`src/rtl/word_banner_ctrl.sv`:
```
// Text banner sequencer: fetches one word-bitmap ROM row per scan line, shifts it out
// one bit per (scaled) pixel, and gates it through a frame-synchronous show/blink FSM.
module word_banner_ctrl #(
    parameter int X0           = 240,
    parameter int Y0           = 224,
    parameter int SCALE_LOG2   = 0,
    parameter int BLINK_FRAMES = 30
) (
    input  logic         clk,
    input  logic         reset_n,
    input  logic         pixel_tick,
    input  logic [9:0]   pixel_x,
    input  logic [9:0]   pixel_y,
    input  logic         video_on,
    input  logic         show,
    input  logic         blink,
    output logic [4:0]   rom_addr,
    input  logic [159:0] rom_data,
    output logic         banner_pixel,
    output logic         banner_region
);

    localparam int         S         = 1 << SCALE_LOG2;
    localparam logic [10:0] X_LO     = 11'(X0);
    localparam logic [10:0] X_HI     = 11'(X0 + 160 * S);
    localparam logic [10:0] Y_LO     = 11'(Y0);
    localparam logic [10:0] Y_HI     = 11'(Y0 + 32 * S);
    localparam logic [10:0] X_ADDR   = 11'(X0 - 2);
    localparam logic [10:0] X_LOAD   = 11'(X0 - 1);
    localparam logic [1:0]  SUB_LAST = 2'(S - 1);
    localparam logic [7:0]  COL_END  = 8'd160;
    localparam logic [5:0]  FCNT_LAST = 6'(BLINK_FRAMES - 1);

    typedef enum logic [1:0] {
        ST_OFF,
        ST_ON,
        ST_BLINK_HI,
        ST_BLINK_LO
    } state_t;

    state_t         state_q, state_d;
    logic [5:0]     fcnt_q, fcnt_d;
    logic [4:0]     rom_addr_q, rom_addr_d;
    logic [159:0]   line_buf_q, line_buf_d;
    logic [7:0]     col_q, col_d;
    logic [1:0]     sub_q, sub_d;

    logic [10:0]    px, py, y_off;
    logic [4:0]     row_idx;
    logic           v_in, h_in, frame_strobe, vis, buf_bit;

    assign px           = {1'b0, pixel_x};
    assign py           = {1'b0, pixel_y};
    assign v_in         = (py >= Y_LO) && (py < Y_HI);
    assign h_in         = (px >= X_LO) && (px < X_HI);
    assign y_off        = py - Y_LO;
    assign row_idx      = 5'(y_off >> SCALE_LOG2);
    assign frame_strobe = pixel_tick && (pixel_x == 10'd0) && (pixel_y == 10'd0);

    assign banner_region = v_in && h_in && video_on;
    // Saturated col (>=160) reads blank, which also blanks a line cut short by reset.
    assign buf_bit       = (col_q < COL_END) ? line_buf_q[col_q] : 1'b0;
    assign banner_pixel  = buf_bit && banner_region && vis;
    assign rom_addr      = rom_addr_q;

    always_comb begin
        rom_addr_d = rom_addr_q;
        line_buf_d = line_buf_q;
        col_d      = col_q;
        sub_d      = sub_q;
        if (pixel_tick && v_in) begin
            if (px == X_ADDR) begin
                rom_addr_d = row_idx;
            end
            if (px == X_LOAD) begin
                line_buf_d = rom_data;
                col_d      = 8'd0;
                sub_d      = 2'd0;
            end
            if (h_in) begin
                if (sub_q == SUB_LAST) begin
                    sub_d = 2'd0;
                    if (col_q < COL_END) begin
                        col_d = col_q + 8'd1;
                    end
                end else begin
                    sub_d = sub_q + 2'd1;
                end
            end
        end
    end

    // Visibility only changes on the frame strobe so a frame is never half drawn.
    always_comb begin
        state_d = state_q;
        fcnt_d  = fcnt_q;
        vis     = (state_q == ST_ON) || (state_q == ST_BLINK_HI);
        if (frame_strobe) begin
            case (state_q)
                ST_OFF: begin
                    fcnt_d = 6'd0;
                    if (show) begin
                        state_d = blink ? ST_BLINK_HI : ST_ON;
                    end
                end
                ST_ON: begin
                    fcnt_d = 6'd0;
                    if (!show) begin
                        state_d = ST_OFF;
                    end else if (blink) begin
                        state_d = ST_BLINK_HI;
                    end
                end
                ST_BLINK_HI, ST_BLINK_LO: begin
                    if (!show) begin
                        state_d = ST_OFF;
                        fcnt_d  = 6'd0;
                    end else if (!blink) begin
                        state_d = ST_ON;
                        fcnt_d  = 6'd0;
                    end else if (fcnt_q == FCNT_LAST) begin
                        state_d = (state_q == ST_BLINK_HI) ? ST_BLINK_LO : ST_BLINK_HI;
                        fcnt_d  = 6'd0;
                    end else begin
                        fcnt_d = fcnt_q + 6'd1;
                    end
                end
                default: begin
                    state_d = ST_OFF;
                    fcnt_d  = 6'd0;
                end
            endcase
        end
    end

    always_ff @(posedge clk or negedge reset_n) begin
        if (!reset_n) begin
            state_q    <= ST_OFF;
            fcnt_q     <= 6'd0;
            rom_addr_q <= 5'd0;
            line_buf_q <= '0;
            col_q      <= COL_END;
            sub_q      <= 2'd0;
        end else begin
            state_q    <= state_d;
            fcnt_q     <= fcnt_d;
            rom_addr_q <= rom_addr_d;
            line_buf_q <= line_buf_d;
            col_q      <= col_d;
            sub_q      <= sub_d;
        end
    end

endmodule

```
`config.mk`:
```
export PLATFORM = asap7
export DESIGN_NAME = word_banner_ctrl
export DESIGN_NICKNAME = d
export VERILOG_FILES = /design/src/rtl/word_banner_ctrl.sv
export SDC_FILE = /design/constraint.sdc
export NUM_CORES = 1
export LEC_CHECK = 0
export BUFFER_PORTS_ARGS = -buffer_cell BUFx4_ASAP7_75t_R
export CAP_MARGIN = 15
export CORE_ASPECT_RATIO = 1.2
export CORE_MARGIN = 2
export CORE_UTILIZATION = 27
export CORNER = TC
export DETAILED_ROUTE_END_ITERATION = 16
export GPL_ROUTABILITY_DRIVEN = 0
export SLEW_MARGIN = 20
export SYNTH_ARGS = -nofsm -noshare
export SYNTH_HDL_FRONTEND = slang
export SYNTH_SLANG_ARGS = --single-unit
```
`constraint.sdc`:
```
# times in ps, capacitances in fF
create_clock -name clk -period 670 [get_ports clk]
set_input_delay 100.5 -clock clk [delete_from_list [all_inputs] [get_ports clk]]
set_output_delay 100.5 -clock clk [all_outputs]
set_load 1 [all_outputs]
```
# [After elaboration in Yosys (flattened, before gate mapping)]
# Index checks and enable logic that the tools add are counted.
[classes] n_addsub=4 multipliers=0 div=0 magnitude_cmp=6 n_eq_ne=9 shifts=0 muxes=23 n_bitwise=0 reduce_logical=21
[ops] cell="two-way mux 8 bit" n=4
[ops] cell="== test 10 x 8 -> 1 bit (second input constant)" n=2
[ops] cell=">= comparator 10 x 8 -> 1 bit (second input constant)" n=2
[ops] cell="zero test 10 bit" n=2
[ops] cell="less-than comparator 10 x 9 -> 1 bit (second input constant)" n=2
[ops] cell="two-way mux 2 bit" n=10
[ops] cell="two-way mux 6 bit" n=3
[ops] cell="case mux 6 bit (2 select lines)" n=1
[ops] cell="logical AND 1 bit" n=9
[ops] cell="less-than comparator 8 x 9 -> 1 bit (second input constant)" n=1
[ops] cell="adder 8 x 1 -> 8 bit (second input constant)" n=1
[ops] cell="binary-select mux 1 bit (select 8 bit)" n=1
[ops] cell="less-than comparator 8 bit (second input constant)" n=1
[ops] cell="adder 6 x 1 -> 6 bit (second input constant)" n=1
[ops] cell="== test 6 x 5 -> 1 bit (second input constant)" n=1
[ops] cell="case mux 2 bit (3 select lines)" n=1
[ops] cell="AND reduction 2 bit" n=3
[ops] cell="subtractor 5 x 1 -> 5 bit (second input constant)" n=1
[ops] cell="== test 2 bit (second input constant)" n=2
[ops] cell="zero test 2 bit" n=2
[ops] cell="!= test 4 bit (second input constant)" n=1
[ops] cell="AND reduction 4 bit" n=1
[ops] cell="OR reduction 2 bit" n=2
[ops] cell="two-way mux 1 bit" n=3
[ops] cell="6 further kinds" n=6
[word_totals] ff_bits=183 latchBits=0 ram_bits=0 rom_bits=0 wordCells=69 n_memories=0

# [Longest topological paths before layout]
# Gate-level depths: netlist of run 1.
[depth] word_depth=6 mapped_depth=9 depth_no_buf=7

# [Worst setup path before layout of run 1]
# OpenSTA, ideal clock, no wires.
[synth_timing] path_type="register to output" startpoint="reg col_q[1]" endpoint="out banner_pixel" arrival_time_ps=322.3 t_required_ps=569.5 slack_ps=247.2 path_stages_with_launch=9 n_path_buf=3 cell_sequence="DFFASRHQNx1 BUFx3 BUFx2 BUFx2 OA211x2 OR5x1 AND4x1 OR3x1 OA221x2"
[synth_between] elab_chain_cells=5 elab_cells_between_ends=6 cone_classes="1 x order compare; 3 x mux; 2 x reduce/logical"
[synth_rtl] item="start, declared" line_no="45" rtl="logic [7:0] col_q, col_d;"
[synth_rtl] item="start signal, assigned" line_no="149" rtl="col_q <= col_d;"
[synth_rtl] item="binary-select mux 1 bit (select 8 bit)" line_no="62" rtl="assign buf_bit = (col_q < COL_END) ? line_buf_q[col_q] : 1'b0;"
[synth_rtl] item="two-way mux 1 bit (not written as such)" line_no="62"
[synth_rtl] item="two-way mux 1 bit (*)" line_no="62"
[synth_rtl] item="logical AND 1 bit (*) (2 in a row)" line_no="63" rtl="assign banner_pixel = buf_bit && banner_region && vis;"
[synth_rtl] item="end, declared" line_no="19" rtl="output logic banner_pixel,"
# Mark *: on every way between the ends. The rest lies on a longest branch, timed or not. The select of a mux whose other input is x is not followed.

# [Worst setup path in the final report of run 1]
[layout_timing] startpoint="reg col_q[0]" endpoint="out banner_pixel"
# The elaborated chain is that of the path after synthesis.

==> results of run 1 <==
==> flip-flops by register name (all words and copies together), names as in the netlist <==
name,count
col_q,8
fcnt_q,6
line_buf_q,160
rom_addr,5
state_q,2
sub_q,2
==> stage by stage <==
step           cells  setup WS [ps]  total power [mW]
2_1_floorplan   1172            247             0.289
3_3_place_gp    1493            158             0.328
3_5_place_dp    1493            158             0.328
4_1_cts         1525           68.6             0.685
5_1_grt         1525           38.3             0.698
6_report        1525           57.1             0.678
==> layer usage <==
metal | vias to the layer above | wire length, um | part of all wire (%)
M3 | 537 | 1720 | 45
M1 | 3818 | - | -
M7 | - | 0 | 0
M4 | 145 | 412 | 11
M2 | 5602 | 1390 | 37
M6 | 0 | 0 | 0
M5 | 2 | 282 | 7.4
==> critical path, cell delays in order (launching register included) <==
cell,delay [ps]
DFFASRHQNx1,60
BUFx3,57
OA211x2,87
OA33x2,42
AO21x1,27
AND4x1,20
OR3x1,30
OA221x2,40
BUFx4,28
==> report_power, final <==
| group | internal, mW | leakage, nW | switching (mW) | total (mW) |
|---|---|---|---|---|
| registers | 0.269 | 36.9 | 0.00103 | 0.270 |
| logic | 0.0282 | 106 | 0.0233 | 0.0516 |
| clock network | 0.217 | 11.3 | 0.139 | 0.356 |
==> cells by family after synthesis <==
group | count (synthesis) | share of synthesized area (%)
other cells | 1 | 0.0313
simple gates | 350 | 22.5
buf+inv | 160 | 6.46
compound gates | 289 | 20.4
xor+xnor | 7 | 0.815
flops | 183 | 49.7
==> cell usage in the layout (no fill, tap or decap), drive strengths merged, types with 15 or more instances in the layout <==
| cell type | instances |
|---|---|
| AND2 | 15 |
| AND3 | 16 |
| AO21 | 183 |
| BUF | 232 |
| DFFASRHQN | 183 |
| INV | 98 |
| NAND2 | 92 |
| NOR2 | 169 |
| OA21 | 15 |
| OA211 | 69 |
| OR3 | 21 |
| TIEHI | 183 |
==> cell type report <==
| cell class | count | area share (%) |
|---|---|---|
| repair buffers | 207 | 12.1 |
| tie cells | 183 | 4.53 |
| flip-flops and latches | 183 | 39.2 |
| clock inverters | 7 | 0.478 |
| multi-input cells | 646 | 34.6 |
| clock buffers | 25 | 3.84 |
| well taps | 182 | 3.00 |
| inverters | 92 | 2.28 |
==> worst max-delay path by stage <==
| stage | end | slack, ps | cells after the start |
|---|---|---|---|
| finish | banner_pixel | 57 | 8 |
| global route | banner_pixel | 38 | 8 |
| CTS | banner_pixel | 69 | 8 |
| detailed placement | banner_pixel | 158 | 8 |
| global placement | banner_pixel | 158 | 8 |
| floorplan | banner_pixel | 247 | 8 |
==> PnR_summary.wiki, run 1 <==
{| class="wikitable"
! Metric !! Value
|-
| Run status || complete, no violations
|-
| Average routed wire per standard cell || 2.50 um
|-
| Share of the synthesized area in the top cell type || 49.7%
|-
| Count of different cell masters after synthesis || 32
|-
| Max rail drop VDD || 1.72 mV
|-
| Clock tree from TritonCTS || done
|-
| Skew final || 5.87 ps
|-
| Flop2flop setup slack || 364 ps
|-
| Top FF cell, synth || DFFASRHQNx1
|-
| FILL cells || 2,433
|-
| Most area-consuming cells after synthesis || DFFASRHQNx1 (50%), AO21x1 (11%), NOR2x1 (11%), NAND2x1 (5.8%), OA211x2 (5.8%)
|-
| Number of remaining DRC errors || 0
|-
| Area enclosed by the die boundary || 715 um2
|-
| Root buf cell || BUFx8
|-
| Slew at the pin with the worst max-slew slack || 215 ps
|-
| Total setup buffers inserted after CTS || 0
|-
| Number of synthesized register bits || 183
|-
| Final Critical Period || 613 ps
|-
| Leakage || 154 nW
|-
| Placement-stage cell area || 169 um2
|-
| Most crowded layer after global routing || M2
|-
| M2 usage || 13.7%
|-
| Fmax || 1630 MHz
|-
| Total inserted antenna cells || 0
|-
| Violation count after the first detailed-routing iteration || 313
|-
| Clock-pin slew on the worst setup and hold paths || 13 ps
|-
| Fin area || 177 um2
|-
| Power per cell area || 3830 nW/um2
|-
| Crit-path max FO || 65
|-
| Crit path from || col_q[0]
|-
| Vias per Instance || 6.63
|-
| Initial standard-cell utilization of the core || 27.5%
|-
| Wire length of the first global-routing pass || 5650 um
|-
| Detailed-routing iteration count for the pre-antenna-repair pass || 4
|-
| Maximum count of clock buffers along a single path || 2
|-
| Vias after detailed routing || 10,100
|-
| Layout Utilization || 34.8%
|-
| Height of the die || 28.9 um
|-
| Sequential cell area || 69.4 um2
|-
| Total CTS buffers || 17
|-
| Width of the chip || 24.8 um
|-
| Clk sinks || 183
|-
| Leading post-synthesis cells by instance count || AO21x1 (183), DFFASRHQNx1 (183), NOR2x1 (169)
|-
| Core area || 508 um2
|-
| Total Routing Usage GR || 6.48%
|-
| Post-detail-place hpwl || 2840 um
|-
| Worst-Skew Late Latency || 82 ps
|-
| Sum of routed wire length over all layers || 3810 um
|-
| Normalized max-slew margin || 32.8%
|-
| Number of cells upsized or downsized after cts || 0
|-
| Summed instance area of the synthesized netlist || 140 um2
|-
| Crit path kind || flip-flop to output pin
|-
| GRT overflow || 0
|-
| Max-cap violations || 0
|-
| Final TNS setup || 0 ps
|-
| Number of nets with antenna violations after detailed routing || 0
|-
| Top-level I/O count || 193
|-
| Global-route M3 utilization || 11.6%
|-
| Standard-cell row count || 91
|-
| Synth-to-layout area growth || 26.7%
|-
| Final period utilization || 91.5%
|-
| M4 layer usage reported by global route || 3.49%
|-
| Library cell occupying the most area in the post-synthesis netlist || DFFASRHQNx1
|-
| Maximum number of pins on one net before global-route repair || 82
|-
| Number of buffers inserted for hold repair after clock tree synthesis || 0
|-
| Fin nets || 1,516
|-
| Cells after synthesis || 990
|-
| Final count of negative-setup-slack endpoints || 0
|-
| Data required, critical path || 570 ps
|-
| Reg2reg end || col_q[5]
|-
| HP Class || primary input to asynchronous set/reset pin
|-
| Final hold vios || 0
|-
| Unrepaired setup endpoints after global routing || no
|-
| Final Max Slew Viols || 0
|-
| Vias in the first global route || 9,511
|-
| Sequential share of the synthesized area || 49.7%
|-
| Async set-or-reset flop fraction in the synthesized netlist || 100%
|-
| Beginning of the worst register-to-register path || col_q[1]
|-
| Area of combinational cells with multiple inputs || 61.1 um2
|-
| Logic depth of the worst register-to-register path || 5
|-
| Syn Area/Cell || 0.141 um2
|-
| Critical path arrival || 512 ps
|-
| Fraction of final layout cells with drive strength greater than 1 || 26.7%
|-
| Quantity of I/O buffers inserted on ports || 192
|-
| # H-tree levels || 4
|-
| Worst Hold Slack || 26.1 ps
|-
| Number of warnings issued by yosys || 1
|-
| Category of the worst setup path launch point || flip-flop
|-
| Kind of capture point of the worst setup path || output pin
|}
Power figures use the tool's default switching activity.
==> inputs of run 2 (changes only) <==
--- a/config.mk
+++ b/config.mk
@@ -7,12 +7,15 @@
 export LEC_CHECK = 0
 export BUFFER_PORTS_ARGS = -buffer_cell BUFx4_ASAP7_75t_R
 export CAP_MARGIN = 15
+export CELL_PAD_IN_SITES_DETAIL_PLACEMENT = 2
+export CELL_PAD_IN_SITES_GLOBAL_PLACEMENT = 2
 export CORE_ASPECT_RATIO = 1.2
 export CORE_MARGIN = 2
 export CORE_UTILIZATION = 27
 export CORNER = TC
 export DETAILED_ROUTE_END_ITERATION = 16
 export GPL_ROUTABILITY_DRIVEN = 0
+export PLACE_DENSITY_LB_ADDON = 0.1
 export SLEW_MARGIN = 20
 export SYNTH_ARGS = -nofsm -noshare
 export SYNTH_HDL_FRONTEND = slang
==> run 2 against run 1 <==
  * Utilization is 0.072 points higher
  * Non-clock buffer count is 1 higher
  * Maximum frequency is 1.9% higher
  * Clock skew is 6.6 ps higher
  * Clock-buffer cell count is 5 lower
  * Final cell count hardly changed
  * Critical path type unchanged
  * Largest power group unchanged
==> PnR_summary.wiki, run 2 (synthesis gave the netlist of run 1 again) <==
{| class="wikitable"
! Metric !! Value
|-
| Run status || complete, no violations
|-
| Switching part of the total || 25.9%
|-
| # H-tree levels || 4
|-
| Total Routing Usage GR || 6.84%
|-
| Part of the power in combinational logic || 8.1%
|-
| Final period utilization || 89.8%
|-
| Vias after detailed routing || 9,928
|-
| Area enclosed by the die boundary || 715 um2
|-
| Most frequent cells in the layout || BUFx4 (191), AO21x1 (183), DFFASRHQNx1 (183), TIEHIx1 (183), NOR2x1 (169)
|-
| Placement-stage cell area || 169 um2
|-
| Category of the worst setup path launch point || flip-flop
|-
| Largest register by flop count || line_buf_q
|-
| Clock-pin slew on the worst setup and hold paths || 14 ps
|-
| Final TNS setup || 0 ps
|-
| Worst-Skew Late Latency || 88 ps
|-
| Fin area || 177 um2
|-
| Detailed-routing iteration count for the pre-antenna-repair pass || 3
|-
| Violation count after the first detailed-routing iteration || 287
|-
| Final count of negative-setup-slack endpoints || 0
|-
| Wire length of the first global-routing pass || 5990 um
|-
| Number of buffers inserted for hold repair after clock tree synthesis || 0
|-
| Number of flip-flops in the largest register || 160
|-
| Register share of total power || 40.9%
|-
| Maximum number of pins on one net before global-route repair || 82
|-
| GRT overflow || 0
|-
| Delay of the slowest critical-path stage || 79 ps
|-
| Vias in the first global route || 9,897
|-
| Total inserted antenna cells || 0
|-
| Critical path's slowest cell || OA211x2
|-
| Initial standard-cell utilization of the core || 27.5%
|-
| Number of remaining DRC errors || 0
|-
| Top-level I/O count || 193
|-
| Skew final || 12.5 ps
|-
| Final hold vios || 0
|-
| Crit-path max FO || 65
|-
| Cell class contributing the biggest share of worst-path delay || compound AO/OA/AOI/OAI gates
|-
| Biggest regs || line_buf_q: 160 flops, col_q: 8 flops, fcnt_q: 6 flops
|-
| Post-detail-place hpwl || 2980 um
|-
| Normalized max-slew margin || 40.6%
|-
| Clk sinks || 183
|-
| Total setup buffers inserted after CTS || 0
|-
| Height of the die || 28.9 um
|-
| Fraction of final layout cells with drive strength greater than 1 || 26.7%
|-
| Sum of routed wire length over all layers || 4030 um
|-
| Buffers and inverters on the worst path || 2
|-
| Power spent charging and discharging nets || 171 uW
|-
| Critical path arrival || 501 ps
|-
| Maximum count of clock buffers along a single path || 2
|-
| Data required, critical path || 570 ps
|-
| Root buf cell || BUFx8
|-
| Average routed wire per standard cell || 2.64 um
|-
| Fin nets || 1,517
|-
| Final Max Slew Viols || 0
|-
| Power per cell area || 3730 nW/um2
|-
| Synth-to-layout area growth || 27.0%
|-
| Vias per Instance || 6.51
|-
| Core area || 508 um2
|-
| Slew at the pin with the worst max-slew slack || 190 ps
|-
| Most common cell after layout, fill and taps aside || BUFx4
|-
| Unrepaired setup endpoints after global routing || no
|-
| Width of the chip || 24.8 um
|-
| Ordered cell list for the critical path || BUFx3, OA211x2, OA211x2, OR4x1, OR4x1, AND5x1, OA221x2, BUFx4
|-
| Crit path kind || flip-flop to output pin
|-
| Beginning of the worst register-to-register path || col_q[1]
|-
| Fmax || 1660 MHz
|-
| Logic depth of the worst register-to-register path || 5
|-
| PnR worst setup slack || 68.6 ps
|-
| Internal power consumption || 490 uW
|-
| Standard-cell row count || 91
|-
| Total CTS buffers || 17
|-
| Clock Power Share || 51.0%
|-
| Number of nets with antenna violations after detailed routing || 0
|-
| Flop2flop setup slack || 352 ps
|-
| Placement Setup Slack || 152 ps
|-
| HP Class || primary input to asynchronous set/reset pin
|-
| Reg2reg end || col_q[5]
|-
| Max-cap violations || 0
|-
| Clock tree from TritonCTS || done
|-
| Max rail drop VDD || 1.79 mV
|-
| Quantity of I/O buffers inserted on ports || 192
|-
| Kind of capture point of the worst setup path || output pin
|-
| Leakage || 155 nW
|-
| Final Critical Period || 601 ps
|-
| Number of cells upsized or downsized after cts || 0
|}
run 2: how the worst max path moves through the flow:
stage | from | end | slack [ps] | cells past startpoint
2_1_floorplan | col_q[1] | banner_pixel | 247 | 8
3_3_place_gp | col_q[0] | banner_pixel | 153 | 8
3_5_place_dp | col_q[0] | banner_pixel | 152 | 8
4_1_cts | col_q[0] | banner_pixel | 60 | 8
5_1_grt | col_q[0] | banner_pixel | 44 | 8
6_report | col_q[0] | banner_pixel | 69 | 8
run 2: power groups by stage:
| stage | Sequential, mW | Clock (mW) | Combinational, mW |
|---|---|---|---|
| after floorplan | 0.276 | 0 | 0.0129 |
| after global placement | 0.276 | 0 | 0.0526 |
| after detailed placement | 0.276 | 0 | 0.0525 |
| after CTS | 0.270 | 0.345 | 0.0527 |
| after global routing | 0.270 | 0.356 | 0.0570 |
| final | 0.270 | 0.337 | 0.0537 |
run 2: layer usage:
metal | track usage, % | vias up | share of wire [%] | wire length, um
M1 | - | 3820 | - | -
M5 | 2.86 | 2 | 5.9 | 237
M4 | 3.42 | 126 | 8.0 | 323
M2 | 14.8 | 5616 | 41 | 1640
M6 | 0 | 0 | 0 | 0
M7 | 0 | - | 0 | 0
M3 | 12.7 | 364 | 45 | 1830
run 2: final cells by class:
cell class	instances	area (um2)
sequential	183	69.4
timing repair buffer	208	22.2
clock inverter	12	1.34
clock buffer	20	5.76
tap	182	5.31
multi-input combinational	646	61.1
inverter	92	4.04
tie	183	8.00
fill	2912	331
run 2: worst reg2reg max path, stage by stage (launching register included):
cell and delay [ps]:
DFFASRHQNx1 72, BUFx3 55, OR5x1 100, AND5x1 37, OA21x2 24, AO21x1 22
run 2: metrics by stage:
step	instances	hold WS [ps]	total power, mW	utilization (%)
2_1_floorplan	1172	62.0	0.289	-
3_3_place_gp	1492	64.1	0.329	33.3
3_5_place_dp	1492	65.4	0.329	33.3
4_1_cts	1524	34.7	0.668	34.7
5_1_grt	1526	24.4	0.683	34.9
6_report	1526	28.8	0.661	34.9
